### src/rtl/phy_tx_serializer.sv
// Transmit PHY serializer: four byte-wide lane buffers interleaved round-robin
// into one MSB-first bit stream, preceded by a COM training burst after reset.
module phy_tx_serializer #(
  parameter logic [7:0] COM_SYM   = 8'hBC,
  parameter logic [7:0] IDLE_SYM  = 8'h7C,
  parameter int         COM_COUNT = 4
) (
  input  logic       clk,
  input  logic       reset,
  input  logic [7:0] data_in0,
  input  logic [7:0] data_in1,
  input  logic [7:0] data_in2,
  input  logic [7:0] data_in3,
  input  logic       valid_in0,
  input  logic       valid_in1,
  input  logic       valid_in2,
  input  logic       valid_in3,
  output logic       ready_out0,
  output logic       ready_out1,
  output logic       ready_out2,
  output logic       ready_out3,
  output logic       data_out,
  output logic       sym_start,
  output logic       active_out
);

  localparam logic [3:0] COM_LIMIT = 4'(COM_COUNT);

  typedef enum logic {TRAIN, DATA} state_t;

  state_t      state, state_nxt;
  logic [3:0]  com_cnt, com_cnt_nxt;
  logic [1:0]  lane_ptr, lane_ptr_nxt;
  logic [2:0]  bit_cnt;
  logic [7:0]  shift;
  logic [7:0]  next_sym;
  logic        boundary;
  logic        load_slot;
  logic [7:0]  lane_buf [4];
  logic [7:0]  lane_data [4];
  logic [3:0]  valid, ready, full, full_nxt, accept, drain;

  assign lane_data[0] = data_in0;
  assign lane_data[1] = data_in1;
  assign lane_data[2] = data_in2;
  assign lane_data[3] = data_in3;
  assign valid        = {valid_in3, valid_in2, valid_in1, valid_in0};
  assign ready_out0   = ready[0];
  assign ready_out1   = ready[1];
  assign ready_out2   = ready[2];
  assign ready_out3   = ready[3];

  assign boundary = (bit_cnt == 3'd7);
  // The boundary that ends the COM burst already carries the lane-0 data slot.
  assign load_slot = boundary && ((state == DATA) || (com_cnt == COM_LIMIT));
  assign accept   = valid & ready;

  always_comb begin
    state_nxt    = state;
    com_cnt_nxt  = com_cnt;
    lane_ptr_nxt = lane_ptr;
    next_sym     = IDLE_SYM;
    drain        = '0;
    if (load_slot) begin
      state_nxt    = DATA;
      lane_ptr_nxt = lane_ptr + 2'd1;
      if (full[lane_ptr]) begin
        next_sym        = lane_buf[lane_ptr];
        drain[lane_ptr] = 1'b1;
      end
    end else if (boundary) begin
      next_sym    = COM_SYM;
      com_cnt_nxt = com_cnt + 4'd1;
    end
    full_nxt = (full & ~drain) | accept;
  end

  always_ff @(posedge clk) begin
    if (!reset) begin
      state      <= TRAIN;
      com_cnt    <= '0;
      lane_ptr   <= '0;
      bit_cnt    <= 3'd7;
      shift      <= '0;
      data_out   <= 1'b0;
      sym_start  <= 1'b0;
      active_out <= 1'b0;
      full       <= '0;
      ready      <= '0;
    end else begin
      state      <= state_nxt;
      com_cnt    <= com_cnt_nxt;
      lane_ptr   <= lane_ptr_nxt;
      active_out <= (state_nxt == DATA);
      full       <= full_nxt;
      ready      <= ~full_nxt;
      if (boundary) begin
        data_out  <= next_sym[7];
        shift     <= {next_sym[6:0], 1'b0};
        bit_cnt   <= 3'd0;
        sym_start <= 1'b1;
      end else begin
        data_out  <= shift[7];
        shift     <= {shift[6:0], 1'b0};
        bit_cnt   <= bit_cnt + 3'd1;
        sym_start <= 1'b0;
      end
    end
  end

  // Payload registers carry no reset; the full flags alone say whether they hold data.
  always_ff @(posedge clk) begin
    for (int i = 0; i < 4; i++) begin
      if (accept[i]) lane_buf[i] <= lane_data[i];
    end
  end

endmodule

### config.mk
export PLATFORM = ihp-sg13g2
export DESIGN_NAME = phy_tx_serializer
export DESIGN_NICKNAME = d
export VERILOG_FILES = /design/src/rtl/phy_tx_serializer.sv
export SDC_FILE = /design/constraint.sdc
export NUM_CORES = 1
export LEC_CHECK = 0
export BUFFER_PORTS_ARGS = -buffer_cell sg13g2_buf_2
export CAP_MARGIN = 20
export CELL_PAD_IN_SITES_DETAIL_PLACEMENT = 0
export CELL_PAD_IN_SITES_GLOBAL_PLACEMENT = 1
export CORE_ASPECT_RATIO = 0.9
export CORE_UTILIZATION = 51
export DETAILED_ROUTE_END_ITERATION = 12
export PLACE_DENSITY = 0.86
export SLEW_MARGIN = 25
export SYNTH_ARGS = -nofsm -noshare
export SYNTH_HDL_FRONTEND = slang
export SYNTH_SLANG_ARGS = --single-unit
### constraint.sdc
create_clock -name clk -period 2.47 [get_ports clk]
set_clock_uncertainty 0.15 [all_clocks]
set_input_delay 0.6175 -clock clk [delete_from_list [all_inputs] [get_ports clk]]
set_output_delay 0.6175 -clock clk [all_outputs]
set_load 0.1 [all_outputs]
### ihp-sg13g2_excerpts/config.mk
# Excerpt of ihp-sg13g2/config.mk
# The design's config.mk overrides what is set with ?=.
export DONT_USE_CELLS += \
sg13g2_lgcp_1 \
sg13g2_sighold \
sg13g2_slgcp_1 \
sg13g2_dfrbp_2
export IO_PLACER_V ?= Metal2
export IO_PLACER_H ?= Metal3
export MIN_ROUTING_LAYER    ?= Metal2
export MAX_ROUTING_LAYER    ?= Metal5
### ihp-sg13g2_excerpts/tech.lef
# Excerpt of ihp-sg13g2/lef/sg13g2_tech.lef
LAYER Metal2
  TYPE ROUTING ;
  DIRECTION VERTICAL ;
  PITCH 0.48 ;
  WIDTH 0.20 ;
END Metal2
LAYER Metal3
  TYPE ROUTING ;
  DIRECTION HORIZONTAL ;
  PITCH 0.42 ;
  WIDTH 0.20 ;
END Metal3
LAYER Metal4
  TYPE ROUTING ;
  DIRECTION VERTICAL ;
  PITCH 0.48 ;
  WIDTH 0.20 ;
END Metal4
LAYER Metal5
  TYPE ROUTING ;
  DIRECTION HORIZONTAL ;
  PITCH 0.42 ;
  WIDTH 0.20 ;
END Metal5
# Excerpt of ihp-sg13g2/lef/sg13g2_stdcell.lef
SITE CoreSite
  CLASS CORE ;
  SIZE 0.48 BY 3.78 ;
END CoreSite
### ihp-sg13g2_excerpts/setRC.tcl
# Excerpt of ihp-sg13g2/setRC.tcl
# kohm/um and pF/um, for estimates until the routed wires are extracted.
set_layer_rc -layer Metal2 -resistance 2.53519E-03 -capacitance 1.69121E-04
set_layer_rc -layer Metal3 -resistance 1.54329E-03 -capacitance 1.82832E-04
set_layer_rc -layer Metal4 -resistance 6.31424E-04 -capacitance 1.66454E-04
set_layer_rc -layer Metal5 -resistance 6.84051E-04 -capacitance 8.57431E-05
set_wire_rc -signal -resistance 2.07259E-03 -capacitance 1.73072E-04
set_wire_rc -clock -resistance 2.48603E-03 -capacitance 1.44812E-04
### ihp-sg13g2_excerpts/cells.lib
/* Parts of the Liberty data used for synthesis and timing (excerpt, values as in the source). It
   holds, for a selection of cell families, the type with the most instances after synthesis of run
   1. It also covers part of the worst setup path after layout of run 1. Some of that path's arcs
   have their delay table, in full. Everything else is left out. */
/* ihp-sg13g2/lib/sg13g2_stdcell_typ_1p20V_25C.lib */
library (sg13g2_stdcell_typ_1p20V_25C) {
  delay_model : table_lookup;
  capacitive_load_unit (1,pf);
  leakage_power_unit : "1pW";
  time_unit : "1ns";
  voltage_unit : "1V";
  input_threshold_pct_fall : 50;
  input_threshold_pct_rise : 50;
  nom_temperature : 25;
  nom_voltage : 1.2;
  output_threshold_pct_fall : 50;
  output_threshold_pct_rise : 50;
  slew_lower_threshold_pct_fall : 20;
  slew_lower_threshold_pct_rise : 20;
  slew_upper_threshold_pct_fall : 80;
  slew_upper_threshold_pct_rise : 80;
  operating_conditions (sg13g2_stdcell_typ_1p20V_25C) {
    process : 1;
    temperature : 25;
    voltage : 1.2;
  }
  lu_table_template (TIMING_DELAY_7x7ds1) {
    variable_1 : input_net_transition;
    variable_2 : total_output_net_capacitance;
  }
  cell (sg13g2_a21oi_1) {
    area : 9.072;
    cell_leakage_power : 114.477;
    pin (Y) {
      direction : "output";
      function : "!((A1*A2)+B1)";
    }
    pin (A1) {
      direction : "input";
      capacitance : 0.00301392;
    }
    pin (A2) {
      direction : "input";
      capacitance : 0.00304949;
    }
    pin (B1) {
      direction : "input";
      capacitance : 0.00287829;
    }
  }
  cell (sg13g2_buf_2) {
    area : 9.072;
    pin (X) {
      direction : "output";
      function : "A";
      timing () {
        related_pin : "A";
        timing_sense : positive_unate;
        timing_type : combinational;
        cell_rise (TIMING_DELAY_7x7ds1) {
          index_1 ("0.0186, 0.0966, 0.174, 0.3294, 0.6408, 1.263, 2.5074");
          index_2 ("0.001, 0.0468, 0.078, 0.1296, 0.216, 0.36, 0.6");
          values ( \
            "0.0560683, 0.126202, 0.169967, 0.241918, 0.362315, 0.562233, 0.895548", \
            "0.0935084, 0.164723, 0.20844, 0.280341, 0.400506, 0.601202, 0.934418", \
            "0.117733, 0.190429, 0.234213, 0.306203, 0.42641, 0.626761, 0.960431", \
            "0.152792, 0.229717, 0.272788, 0.344359, 0.46425, 0.664215, 0.997503", \
            "0.200937, 0.287749, 0.330368, 0.401223, 0.520785, 0.719891, 1.05289", \
            "0.26609, 0.368462, 0.411913, 0.48229, 0.601108, 0.800279, 1.13212", \
            "0.354724, 0.48041, 0.528316, 0.600564, 0.719995, 0.917843, 1.24889" \
          );
        }
      }
    }
    pin (A) {
      direction : "input";
      capacitance : 0.00261926;
    }
  }
  cell (sg13g2_dfrbpq_1) {
    area : 48.9888;
    cell_leakage_power : 510.516;
    pin (Q) {
      direction : "output";
      function : "IQ";
      timing () {
        related_pin : "CLK";
        timing_sense : non_unate;
        timing_type : rising_edge;
        cell_rise (TIMING_DELAY_7x7ds1) {
          index_1 ("0.0186, 0.0966, 0.174, 0.3294, 0.6408, 1.263, 2.5074");
          index_2 ("0.001, 0.0234, 0.039, 0.0648, 0.108, 0.18, 0.3");
          values ( \
            "0.156312, 0.221556, 0.264872, 0.336742, 0.456284, 0.655461, 0.98727", \
            "0.193883, 0.259702, 0.303134, 0.374646, 0.494267, 0.693571, 1.02603", \
            "0.219552, 0.28525, 0.328671, 0.400172, 0.519756, 0.718981, 1.05283", \
            "0.258003, 0.323679, 0.367198, 0.438686, 0.558207, 0.75734, 1.0894", \
            "0.313349, 0.378983, 0.422406, 0.494019, 0.613563, 0.812697, 1.14462", \
            "0.389671, 0.455303, 0.498808, 0.570266, 0.689911, 0.889149, 1.22102", \
            "0.492522, 0.55849, 0.601935, 0.673454, 0.793027, 0.992345, 1.32417" \
          );
        }
      }
    }
    pin (CLK) {
      direction : "input";
      capacitance : 0.00276968;
    }
    pin (D) {
      direction : "input";
      capacitance : 0.00141962;
    }
    pin (RESET_B) {
      direction : "input";
      capacitance : 0.00508666;
    }
    ff (IQ,IQN) {
      clear : "RESET_B'";
      clocked_on : "CLK";
      next_state : "D";
    }
  }
  cell (sg13g2_mux2_1) {
    area : 18.144;
    cell_leakage_power : 246.339;
    pin (X) {
      direction : "output";
      function : "(!S*A0)+(S*A1)";
    }
    pin (A0) {
      direction : "input";
      capacitance : 0.00278055;
    }
    pin (A1) {
      direction : "input";
      capacitance : 0.00288461;
    }
    pin (S) {
      direction : "input";
      capacitance : 0.00505031;
    }
  }
  cell (sg13g2_nor2_1) {
    area : 7.2576;
    cell_leakage_power : 82.9235;
    pin (Y) {
      direction : "output";
      function : "!(A+B)";
    }
    pin (A) {
      direction : "input";
      capacitance : 0.00304068;
    }
    pin (B) {
      direction : "input";
      capacitance : 0.00291906;
    }
  }
}
==> Word-level counts from Yosys, hierarchy flattened <==
Memory sizes are Yosys's and may differ from the RTL's. A register that Yosys moved wholly into a read port is not among the register bits.
Cells that the tools add are included.
{ "word_totals": {"input_bits": 38, "memories": 1, "mem_bits_rw": 32, "output_inout_bits": 7, "wordCells": 49, "register_bits": 28} }
{ "op_classes": {"add_sub_neg": 3, "n_lt_le_gt_ge": 2, "reduce_logical": 4, "n_mux": 22, "bitwise": 6, "eq_ne": 2} }
{ "mem_list": {"columns": ["memory", "depth", "width", "rd", "rd_clocked_by_memory_dff", "write_ports", "line_no", "rtl"], "rows": [
  ["lane_buf", 4, 8, 1, 1, 4, "39", "logic [7:0] lane_buf [4];"]
]} }
{ "op_table": {"columns": ["op", "n"], "rows": [
  ["2-to-1 mux 8 bit", 3],
  ["2-to-1 mux 1 bit", 12],
  ["AND 4 bit", 2],
  ["2-to-1 mux 4 bit", 2],
  ["NOT 4 bit", 2],
  ["adder 4 x 1 -> 4 bit, second input constant", 1],
  ["== test 4 x 3 -> 1 bit, second input constant", 1],
  ["2-to-1 mux 2 bit", 2],
  ["bitwise OR 4 bit", 1],
  ["adder 3 x 1 -> 3 bit, second input constant", 1],
  ["== test 3 bit, second input constant", 1],
  ["less-than comparator 2 x 3 -> 1 bit, second input constant", 1],
  ["2-to-1 mux 3 bit", 1],
  ["adder 2 x 1 -> 2 bit, second input constant", 1],
  ["binary-select mux 1 bit (select 2 bit)", 1],
  ["demux 1 bit (select 2 bit)", 1],
  ["greater-or-equal comparator 2 x 1 -> 1 bit, second input constant", 1],
  ["logical AND 1 bit", 2],
  ["AND reduction 2 bit", 1],
  ["logical OR 1 bit", 1],
  ["NOT 1 bit", 1]
]} }

==> Longest topological paths before layout <==
Gate-level depths: netlist of run 1.
{ "logic_depth": {"depth_word": 10, "depth_mapped": 5, "depth_no_buf": 4} }

==> Least setup slack after synthesis of run 1 <==
No wires, ideal clock.
{ "synth_path": {"kind": "input to register", "startpoint": "input valid_in2", "endpoint": "register full[2]", "t_arrival_ns": 1.072, "setup_time_ns": 0.139, "path_stages": 4, "setup_slack_ns": 1.109, "path_buffers": 1, "required_time_ns": 2.181, "path_cell_list": "nand2_1 -> buf_1 -> and3_1 -> a221oi_1"} }
{ "synth_via": {"elab_chain_cells": 2} }
{ "synth_rtl": {"columns": ["item", "line_no", "rtl"], "rows": [
  ["start: declaration", "16", "input logic valid_in2,"],
  ["AND 4 bit", "56", "assign accept = valid & ready;"],
  ["bitwise OR 4 bit", "75", "full_nxt = (full & ~drain) | accept;"],
  ["end signal: assignment", "95", "full <= full_nxt;"],
  ["end: declaration", "41", "logic [3:0] valid, ready, full, full_nxt, accept, drain;"]
]} }
Every way passes these cells.
A chain may end at the register's enable or synchronous reset.

==> Cells and area after synthesis of run 1, for the excerpt's cell types <==
{ "synth_cells_by_type": {"columns": ["cell_type", "n", "area_um2"], "rows": [
  ["dfrbpq_1", 61, 2988.3],
  ["mux2_1", 33, 598.8],
  ["a21oi_1", 11, 99.8],
  ["nor2_1", 11, 79.8],
  ["buf_2", 3, 27.2],
  ["other types (26)", 84, 1134.0],
  ["all cells", 203, 4927.9]
]} }

==> Cell delays on the worst setup path of the routed design of run 1 <==
With extracted wires. A load is pins plus wire; the timer also models wire resistance, so a delay can differ from the table's value at that load.
{ "layout_path_start": {"kind": "register to output", "launch_clk_at_ns": 0.3247} }
{ "layout_path_arcs": {"columns": ["cell_type", "pins", "edges", "wire_delay_in_ns", "input_transition_ns", "load_cap_pF", "cell_delay_ns", "t_out_ns"], "rows": [
  ["dfrbpq_1", "CLK->Q", "rise->rise", 0.0000, 0.0292, 0.0309, 0.2471, 0.5718],
  ["buf_2", "A->X", "rise->rise", 0.0004, 0.1307, 0.1018, 0.2521, 0.8243]
]} }
{ "layout_capture": {"t_arrival_ns": 0.8256, "required_time_ns": 1.7025, "setup_slack_ns": 0.8769} }

==> metrics.csv, run 1 <==
stage;metric;value;unit
cells_and_area;layout-drive-gt1-share;0.209;
yosys;yosysSeqAreaShare;0.606;
critical_path;reg2reg_slack;1.18;ns
cells_and_area;diodes;0;
detailed_routing;wl_per_cell;25.1;um
global_route;antenna_found_initial;0;
global_route;grt_usage;0.0688;
cells_and_area;final_area;6110;um^2
cells_and_area;fillers;440;
global_route;grt_pass1_vias;1979;
clocking;clk_pin_slew_worst_paths;0.03;ns
global_route;grt_pass1_wl;12.8;mm
yosys;synth_area_per_cell;24.3;um^2
critical_path;reg2reg_from;bit_cnt[0]$_SDFF_PN1_;
global_route;grt_overflow;0;
placed_design;post-dp-hpwl;6.31;mm
clocking;root_buffer;buf_4;
detailed_routing;totalWireLength;8.16;mm
yosys;yosysTopAreaCell;dfrbpq_1;
detailed_routing;first_pass_iters;4;
status;status;complete, but fails checks;
status;violations;max-fanout violations;
placed_design;dpl_cell_area;5700;um^2
critical_path;reg2reg_to;lane_ptr[1]$_SDFFE_PN0P_;
yosys;synth.cell_area;4930;um^2
timing;setup_violations;0;
critical_path;critPathKind;register to output port;
floorplanning;die_y;128;um
min_path;hp-class;register to register;
cells_and_area;syn_to_final_growth;24.0;%
yosys;ys_warn_count;1;
placed_design;numPortBuffers;44;
floorplanning;taps;0;
pwr;worst_ir_drop_vdd;3.44;mV
clocking;cts_buffers;17;
min_path;min_path_cells;1;
critical_path;critPathBufInv;1;
timing;report.final.slew_viol_count;0;
timing;min_period;1.59;ns
floorplanning;fp.dieArea;17800;um^2
clocking;cts.sinks;61;
yosys;synth_ff_type;dfrbpq_1;
critical_path;rr_worst_depth;3;
pwr;power_leakage;0.242;uW
clocking;cts_setup_buffers;0;
floorplanning;core_area;9360;um^2
clocking;clk_path_buf_depth;2;
min_path;holdPathEnd;ready[2]$_SDFF_PN0_;
critical_path;cp-start-kind;register;
timing;rsz0062_at_grt;false;
critical_path;crit_path_max_incr_delay;0.25;ns
critical_path;crit_path_top_delay_cell;dfrbpq_1;
detailed_routing;drc_errors;0;
placed_design;gp_congestion;0.488;
detailed_routing;avgViaCountPerCell;5.42;
timing;hold_violations;0;
detailed_routing;ant_nets;0;
timing;max_slew_margin;0.837;
detailed_routing;drt-initial-drc-count;84;
floorplanning;fp.dieW;139;um
yosys;synth_seq_cells;61;
detailed_routing;num_vias;1762;
yosys;netlist_instances;203;
yosys;synth_top_area_frac;0.606;
clocking;cts-resized-gates;0;
floorplanning;rows;24;
clocking;hold_buffers;0;
min_path;holdCritStartpoint;full[2]$_SDFF_PN0_;
cells_and_area;final_net_count;362;
floorplanning;initial_core_util;0.526;
global_route;grt_max_degree;17;
critical_path;crit_path_end_kind;output port;
clocking;h-tree-depth;4;
timing;tightestPinTransition;0.410;ns
timing;drv_fanout;1;
pwr;p_per_area;419;nW/um^2
job;drv_cap;0;
clocking;clk_latency;0.33;ns
floorplanning;ios;45;
critical_path;crit_required;1.70;ns
timing;post-route-period-util;0.645;
critical_path;cpLargestDelayFamily;flip-flops;
critical_path;critPathArrivalTime;0.83;ns
clocking;tritoncts;done;
critical_path;path_cells;buf_2;
critical_path;cp_max_fo;6;
timing;finalSetupTns;0;ns
yosys;yosys-top-cells-area;dfrbpq_1 61%, mux2_1 12%, mux4_1 7.0%;
timing;clock.fmax;628;MHz
yosys;synth.distinct_cells;31;
-- synthesized netlist by cell type (2+ instances only) --
cell / n
nand4_1: 5
nand2b_1: 3
nor3_1: 4
mux4_1: 9
buf_8: 2
mux2_1: 33
dfrbpq_1: 61
and3_1: 3
nand2_1: 9
inv_1: 5
buf_2: 3
nor2_1: 11
a21oi_1: 11
buf_1: 6
nand3_1: 5
xor2_1: 3
a221oi_1: 8
o21ai_1: 9
-- layout by cell type (no fill, tap or decap), types with 10 or more instances in the layout --
master and count:
a21oi_1 11, buf_1 10, buf_2 44, buf_8 16
dfrbpq_1 61, mux2_1 33, nor2_1 11, tiehi 61
-- per-layer routing --
layer	global-route usage	wire, um	vias to the layer above
Metal1	-	-	984
Metal2	0.184	4520	761
Metal3	0.104	3490	17
Metal4	0	148	0
Metal5	0	0	-
-- report_power, final --
part	switching (uW)	total, uW	internal [uW]
sequential	50.4	1560	1510
combinational	115	239	123
clock	270	761	490
total	436	2560	2120
-- worst reg2reg max path, stage delays in order, from the launching register on --
cell and delay (ns):
dfrbpq_1 0.22, nand3_1 0.36, nor3_2 0.23, mux2_1 0.20
-- area by class of cell --
| type | count | area [um^2] | area share |
|---|---|---|---|
| Inverter | 7 | 45.4 | 0.00742 |
| Clock buffer | 17 | 392 | 0.0641 |
| Timing Repair Buffer | 54 | 472 | 0.0772 |
| Sequential cell | 61 | 2990 | 0.489 |
| Multi-Input combinational cell | 122 | 1750 | 0.287 |
| Clock inverter | 3 | 16.3 | 0.00267 |
| Tie cell | 61 | 443 | 0.0724 |
-- worst max path at each step --
stage                        from            endpoint  slack [ns]  cells after the start
2_1_floorplan           valid_in2  full[2]$_SDFF_PN0_        1.11                      4
3_3_place_gp            valid_in3  full[3]$_SDFF_PN0_        0.83                      5
3_5_place_dp            valid_in3  full[3]$_SDFF_PN0_        0.81                      5
4_1_cts        state$_SDFFE_PN0P_          active_out        0.86                      1
5_1_grt        state$_SDFFE_PN0P_          active_out        0.82                      1
6_report       state$_SDFFE_PN0P_          active_out        0.88                      1
-- sequential cells by signal (all words and copies together) (netlist names), named ones only --
name	count
bit_cnt	3
com_cnt	4
data_out	1
full	4
lane_buf	32
lane_ptr	2
ready	4
shift	7
state	1
sym_start	1
-- stage by stage --
step	worst slack (ns)	total power, uW	instances	util	hold WS (ns)
after floorplan	1.11	1740	263	-	0.112
after global placement	0.828	1810	305	0.609	0.123
after detailed placement	0.808	1810	305	0.609	0.130
after CTS	0.855	2570	325	0.653	0.137
after global routing	0.819	2650	325	0.653	0.147
final	0.877	2560	325	0.653	0.141
-- cells by family (layout without fill, tap and decap cells) --
| kind of cell | Yosys count | after routing | share of synthesized area |
|---|---|---|---|
| compound gates | 30 | 30 | 0.0663 |
| simple gates | 46 | 46 | 0.0869 |
| xor+xnor | 4 | 4 | 0.0118 |
| other cells | 1 | 61 | 0.00147 |
| buf+inv | 19 | 81 | 0.0361 |
| mux | 42 | 42 | 0.191 |
| flops | 61 | 61 | 0.606 |
No activity file was read; power rests on OpenSTA's default activity.
==> inputs of run 2 (changes only) <==
--- a/config.mk
+++ b/config.mk
@@ -10,9 +10,9 @@
 export CELL_PAD_IN_SITES_DETAIL_PLACEMENT = 0
 export CELL_PAD_IN_SITES_GLOBAL_PLACEMENT = 1
 export CORE_ASPECT_RATIO = 0.9
-export CORE_UTILIZATION = 51
+export CORE_UTILIZATION = 47
 export DETAILED_ROUTE_END_ITERATION = 12
-export PLACE_DENSITY = 0.86
+export PLACE_DENSITY = 0.8
 export SLEW_MARGIN = 25
 export SYNTH_ARGS = -nofsm -noshare
 export SYNTH_HDL_FRONTEND = slang
==> constraint.sdc (replaced) <==
create_clock -name clk -period 1.7 [get_ports clk]
set_clock_uncertainty 0.15 [all_clocks]
set_input_delay 0.425 -clock clk [delete_from_list [all_inputs] [get_ports clk]]
set_output_delay 0.425 -clock clk [all_outputs]
set_load 0.1 [all_outputs]
==> metrics.csv, run 2 (synthesis gave the netlist of run 1 again) <==
stage;metric;value;unit;change
clocking;root_buffer;buf_4;;unchanged
clocking;tritoncts;done;;unchanged
critical_path;crit_path_top_delay_cell;dfrbpq_1;;unchanged
critical_path;critPathKind;register to output port;;unchanged
clocking;clk_path_buf_depth;2;;unchanged
pwr;p_per_area;608;nW/um^2;was 419 nW/um^2
clocking;hold_buffers;0;;unchanged
timing;report.final.slew_viol_count;0;;unchanged
critical_path;critPathArrivalTime;0.83;ns;about the same
clocking;clk_latency;0.33;ns;about the same
cells_and_area;top_regs;lane_buf (32), shift (7);;unchanged
detailed_routing;wl_metal2;4.53;mm;was 4.52 mm
detailed_routing;drt-initial-drc-count;66;;was 84
global_route;grt_pass1_wl;13.2;mm;was 12.8 mm
clocking;cts_setup_buffers;0;;unchanged
cells_and_area;syn_to_final_growth;24.4;%;was 24.0%
status;violations;max-fanout violations;;unchanged
cells_and_area;multi_input_area;1750;um^2;unchanged
floorplanning;die_y;132;um;was 128 um
cells_and_area;layout-drive-gt1-share;0.211;;was 0.209
global_route;grt_max_degree;17;;unchanged
detailed_routing;drc_errors;0;;unchanged
floorplanning;core_area;10200;um^2;was 9360 um^2
timing;rsz0062_at_grt;false;;unchanged
global_route;antenna_found_initial;0;;unchanged
detailed_routing;ant_nets;0;;unchanged
job;drv_cap;0;;unchanged
floorplanning;rows;25;;was 24
global_route;grt_usage;0.0650;;was 0.0688
detailed_routing;first_pass_iters;4;;unchanged
clocking;cts.sinks;61;;unchanged
detailed_routing;wl_metal4;29;um;was 148 um
cells_and_area;diodes;0;;unchanged
detailed_routing;avgViaCountPerCell;5.35;;was 5.42
critical_path;crit_path_end_kind;output port;;unchanged
timing;min_period;1.41;ns;
critical_path;crit_path_max_incr_delay;0.25;ns;about the same
floorplanning;taps;0;;unchanged
timing;finalSetupTns;0;ns;unchanged
placed_design;post-dp-hpwl;6.17;mm;was 6.31 mm
cells_and_area;final_core_util;0.604;;was 0.653
status;status;complete, but fails checks;;unchanged
pwr;power_leakage;0.284;uW;was 0.242 uW
clocking;h-tree-depth;4;;unchanged
detailed_routing;num_vias;1748;;was 1762
critical_path;cpLargestDelayFamily;flip-flops;;unchanged
floorplanning;ios;45;;unchanged
cells_and_area;largest_reg_flops;32;;unchanged
timing;max_slew_margin;0.837;;about the same
timing;drv_fanout;1;;unchanged
floorplanning;fp.dieArea;18900;um^2;was 17800 um^2
critical_path;path_cells;buf_2;;unchanged
detailed_routing;wl_metal3;3.55;mm;was 3.49 mm
floorplanning;initial_core_util;0.485;;was 0.526
placed_design;numPortBuffers;44;;unchanged
critical_path;crit_required;1.12;ns;was 1.70 ns
timing;clock.fmax;711;MHz;
critical_path;cp-start-kind;register;;unchanged
detailed_routing;totalWireLength;8.11;mm;was 8.16 mm
timing;tightestPinTransition;0.408;ns;was 0.410 ns
global_route;grt_pass1_vias;1980;;was 1979
cells_and_area;layout_common_cells;61 x dfrbpq_1, 61 x tiehi, 44 x buf_2;;unchanged
floorplanning;fp.dieW;143;um;was 139 um
timing;post-route-period-util;0.827;;
cells_and_area;final_net_count;364;;was 362
cells_and_area;regMostFlops;lane_buf;;unchanged
global_route;grt_overflow;0;;unchanged
clocking;cts-resized-gates;0;;unchanged
cells_and_area;seqCellArea;2990;um^2;unchanged
detailed_routing;wl_per_cell;24.8;um;was 25.1 um
timing;setup_violations;0;;unchanged
clocking;clk_pin_slew_worst_paths;0.03;ns;about the same
clocking;cts_buffers;17;;unchanged
critical_path;critPathBufInv;1;;unchanged
pwr;worst_ir_drop_vdd;4.58;mV;was 3.44 mV
placed_design;gp_congestion;0.474;;was 0.488
cells_and_area;fillers;534;;was 440
timing;hold_violations;0;;unchanged
critical_path;cp_max_fo;6;;unchanged
min_path;hp-class;primary input to register;;was register to register
==> run 2: cell count changes in the layout (fill, tap and decap cells not counted) <==
cell	previous run	this run
buf_4	1	2
buf_1	10	11
==> run 2: routing by layer <==
metal / GRT usage / part of all wire
Metal4: 0 / 0.0036
Metal3: 0.101 / 0.44
Metal2: 0.166 / 0.56
Metal5: 0 / 0
==> run 2: worst paths after layout <==
check                              from                   to  slack, ns  depth (start not counted)
hold / removal                valid_in0  ready[0]$_SDFF_PN0_       0.10                          2
setup reg to reg  bit_cnt[0]$_SDFF_PN1_  data_out$_SDFF_PN0_       0.43                          5
setup / recovery     state$_SDFFE_PN0P_           active_out       0.29                          1
hold reg to reg      full[1]$_SDFF_PN0_  ready[1]$_SDFF_PN0_       0.13                          1
==> run 2: cell type report <==
| type | instances | area share |
|---|---|---|
| clock inverter | 3 | 0.00266 |
| timing repair buffer | 56 | 0.0805 |
| tie | 61 | 0.0722 |
| sequential | 61 | 0.487 |
| inverter | 7 | 0.00740 |
| multi-input combinational | 122 | 0.286 |
| clock buffer | 17 | 0.0639 |
==> run 2: power breakdown <==
part	internal, uW	switching (uW)
Clock	712	399
Sequential	2190	73.0
Combinational	183	166
==> run 2: per-stage QoR <==
| step | setup WS (ns) | total power (uW) | std cells | area [um^2] | hold slack (ns) |
|---|---|---|---|---|---|
| after detailed placement | 0.351 | 2640 | 307 | 5720 | 0.123 |
| after floorplan | 0.434 | 2530 | 263 | 5360 | 0.112 |
| after CTS | 0.286 | 3750 | 327 | 6130 | 0.0923 |
| after global routing | 0.253 | 3870 | 327 | 6130 | 0.0890 |
| after global placement | 0.365 | 2630 | 307 | 5720 | 0.121 |
| final | 0.294 | 3730 | 327 | 6130 | 0.101 |
==> inputs of run 3 (changes only) <==
--- a/config.mk
+++ b/config.mk
@@ -5,14 +5,15 @@
 export SDC_FILE = /design/constraint.sdc
 export NUM_CORES = 1
 export LEC_CHECK = 0
+export ABC_AREA = 1
 export BUFFER_PORTS_ARGS = -buffer_cell sg13g2_buf_2
 export CAP_MARGIN = 20
 export CELL_PAD_IN_SITES_DETAIL_PLACEMENT = 0
 export CELL_PAD_IN_SITES_GLOBAL_PLACEMENT = 1
 export CORE_ASPECT_RATIO = 0.9
-export CORE_UTILIZATION = 47
+export CORE_UTILIZATION = 46
 export DETAILED_ROUTE_END_ITERATION = 12
-export PLACE_DENSITY = 0.8
+export PLACE_DENSITY = 0.81
 export SLEW_MARGIN = 25
 export SYNTH_ARGS = -nofsm -noshare
 export SYNTH_HDL_FRONTEND = slang
==> constraint.sdc (replaced) <==
create_clock -name clk -period 1.4 [get_ports clk]
set_clock_uncertainty 0.15 [all_clocks]
set_input_delay 0.35 -clock clk [delete_from_list [all_inputs] [get_ports clk]]
set_output_delay 0.35 -clock clk [all_outputs]
set_load 0.1 [all_outputs]
==> metrics.csv, run 3 <==
stage;metric;value;unit;change
critical_path;cp_max_fo;2;;was 6
cells_and_area;fillers;563;;was 534
timing;setup_slack;0.141;ns;was 0.294 ns
detailed_routing;totalWireLength;8.10;mm;was 8.11 mm
detailed_routing;wl_per_cell;20.2;um;was 24.8 um
yosys;synth_ff_type;dfrbpq_1;;unchanged
timing;setup_violations;0;;unchanged
yosys;yosysSeqAreaShare;0.595;;was 0.606
cells_and_area;largest_reg_flops;32;;unchanged
clocking;hold_buffers;0;;unchanged
floorplanning;ios;45;;unchanged
timing;drv_fanout;1;;unchanged
clocking;cts_setup_buffers;0;;unchanged
clocking;clk_pin_slew_worst_paths;0.03;ns;about the same
yosys;yosysMostFrequentCell;dfrbpq_1;;unchanged
min_path;hp-class;primary input to register;;unchanged
placed_design;dpl_cell_area;5810;um^2;was 5720 um^2
cells_and_area;final_net_count;438;;was 364
floorplanning;core_area;10300;um^2;was 10200 um^2
critical_path;cp-start-kind;register;;unchanged
cells_and_area;diodes;0;;unchanged
placed_design;dp.cells;381;;was 307
critical_path;crit_path_end_kind;output port;;unchanged
pwr;p_per_area;710;nW/um^2;was 608 nW/um^2
yosys;synth_area_per_cell;18.3;um^2;was 24.3 um^2
detailed_routing;first_pass_iters;4;;unchanged
floorplanning;die_y;134;um;was 132 um
placed_design;numPortBuffers;44;;unchanged
timing;finalSetupTns;0;ns;unchanged
timing;post-route-period-util;0.899;;
floorplanning;fp.dieArea;19500;um^2;was 18900 um^2
clocking;cts.sinks;61;;unchanged
placed_design;gp_congestion;0.516;;was 0.474
clocking;cts-resized-gates;0;;unchanged
critical_path;critPathArrivalTime;0.76;ns;was 0.83 ns
critical_path;critPathBufInv;1;;unchanged
timing;tightestPinTransition;0.245;ns;was 0.408 ns
cells_and_area;final_area;6220;um^2;was 6130 um^2
critical_path;crit_path_top_delay_cell;buf_2;;was dfrbpq_1
status;violations;max-fanout violations;;unchanged
cells_and_area;syn_to_final_growth;23.9;%;was 24.4%
clocking;clk_path_buf_depth;2;;unchanged
global_route;grt_usage;0.0630;;was 0.0650
clocking;cts_buffers;17;;unchanged
detailed_routing;ant_nets;0;;unchanged
cells_and_area;layout_common_cells;61 x dfrbpq_1, 61 x tiehi, 45 x a21oi_1, 45 x buf_2, 31 x nor2_1;;was 61 x dfrbpq_1, 61 x tiehi, 44 x buf_2
cells_and_area;final_core_util;0.602;;was 0.604
timing;hold_violations;0;;unchanged
pwr;power_leakage;0.288;uW;was 0.284 uW
global_route;grt_overflow;0;;unchanged
yosys;yosysTopAreaCell;dfrbpq_1;;unchanged
placed_design;dp_worst_setup_slack;0.207;ns;was 0.351 ns
yosys;synthTopCellsByCount;61 x dfrbpq_1, 45 x a21oi_1, 31 x nor2_1;;was 61 x dfrbpq_1, 33 x mux2_1, 11 x a21oi_1, 11 x nor2_1
global_route;grt_max_degree;17;;unchanged
job;drv_cap;0;;unchanged
floorplanning;fp.dieW;145;um;was 143 um
critical_path;cpLargestDelayFamily;buffers and inverters;;was flip-flops
status;status;complete, but fails checks;;unchanged
critical_path;path_cells;buf_2;;unchanged
cells_and_area;top_regs;lane_buf (32), shift (7);;unchanged
cells_and_area;instances_no_fill;401;;was 327
floorplanning;rows;25;;unchanged
timing;report.final.slew_viol_count;0;;unchanged
placed_design;post-dp-hpwl;6.49;mm;was 6.17 mm
clocking;root_buffer;buf_4;;unchanged
timing;min_period;1.26;ns;
timing;max_slew_margin;0.902;;was 0.837
yosys;synth.distinct_cells;25;;was 31
clocking;clk_latency;0.33;ns;about the same
pwr;worst_ir_drop_vdd;7.83;mV;was 4.58 mV
critical_path;critPathKind;register to output port;;unchanged
cells_and_area;layout-drive-gt1-share;0.209;;was 0.211
global_route;grt_pass1_wl;13.1;mm;was 13.2 mm
detailed_routing;avgViaCountPerCell;4.90;;was 5.35
timing;clock.fmax;794;MHz;
yosys;yosys-top-cells-area;dfrbpq_1 60%, a21oi_1 8.1%, mux2_1 6.9%;;was dfrbpq_1 61%, mux2_1 12%, mux4_1 7.0%
clocking;h-tree-depth;4;;unchanged
critical_path;crit_path_max_incr_delay;0.23;ns;was 0.25 ns
detailed_routing;drc_errors;0;;unchanged
yosys;synth_seq_cells;61;;unchanged
yosys;synth.cell_area;5020;um^2;was 4930 um^2
cells_and_area;regMostFlops;lane_buf;;unchanged
yosys;ys_warn_count;1;;unchanged
yosys;synth_top_area_frac;0.595;;was 0.606
global_route;antenna_found_initial;0;;unchanged
detailed_routing;num_vias;1964;;was 1748
critical_path;crit_required;0.90;ns;was 1.12 ns
detailed_routing;drt-initial-drc-count;96;;was 66
clocking;tritoncts;done;;unchanged
floorplanning;initial_core_util;0.486;;was 0.485
floorplanning;taps;0;;unchanged
global_route;grt_pass1_vias;2217;;was 1980
timing;rsz0062_at_grt;false;;unchanged
yosys;netlist_instances;274;;was 203
-- run 3: path summary, 6_finish.rpt --
kind	startpoint	end	slack, ns	cells after the start
setup / recovery	ready[2]$_SDFF_PN0_	ready_out2	0.14	1
hold / removal	data_in1[4]	lane_buf[1][4]$_DFFE_PP_	0.05	3
setup reg to reg	lane_ptr[0]$_SDFFE_PN0P_	ready[0]$_SDFF_PN0_	0.23	8
hold reg to reg	bit_cnt[0]$_SDFF_PN1_	bit_cnt[0]$_SDFF_PN1_	0.14	1
-- run 3: power by group --
part	internal, uW	switching (uW)
Combinational	161	222
Sequential	2630	70.4
Clock	865	466
Total	3660	758
-- run 3: final cells by class --
class                           instances  area (um^2)  share of cell area
Timing Repair Buffer                   58          503              0.0808
Inverter                               27          160              0.0257
Clock inverter                          3         16.3             0.00262
Multi-Input combinational cell        174         1720               0.276
Tie cell                               61          443              0.0712
Sequential cell                        61         2990               0.480
Clock buffer                           17          392              0.0630
-- run 3: kinds of logic after synthesis --
kind of cell / after synthesis / share of synthesized area
AO/OA/AOI/OAI: 67 / 0.126
other: 1 / 0.00145
buffers and inverters: 38 / 0.0611
flip-flops: 61 / 0.595
AND/OR/NAND/NOR: 88 / 0.148
multiplexers: 19 / 0.0686
-- run 3: stage by stage --
step	hold WS [ns]	total power [uW]
after global routing	0.0157	4600
after detailed placement	0.131	3120
after global placement	0.123	3110
final	0.0452	4420
after CTS	0.0344	4460
after floorplan	0.112	3000
-- run 3: metal layers --
layer	routed length, um	global-route usage
Metal3	3720	0.103
Metal5	0	0
Metal2	4340	0.156
Metal4	40	0
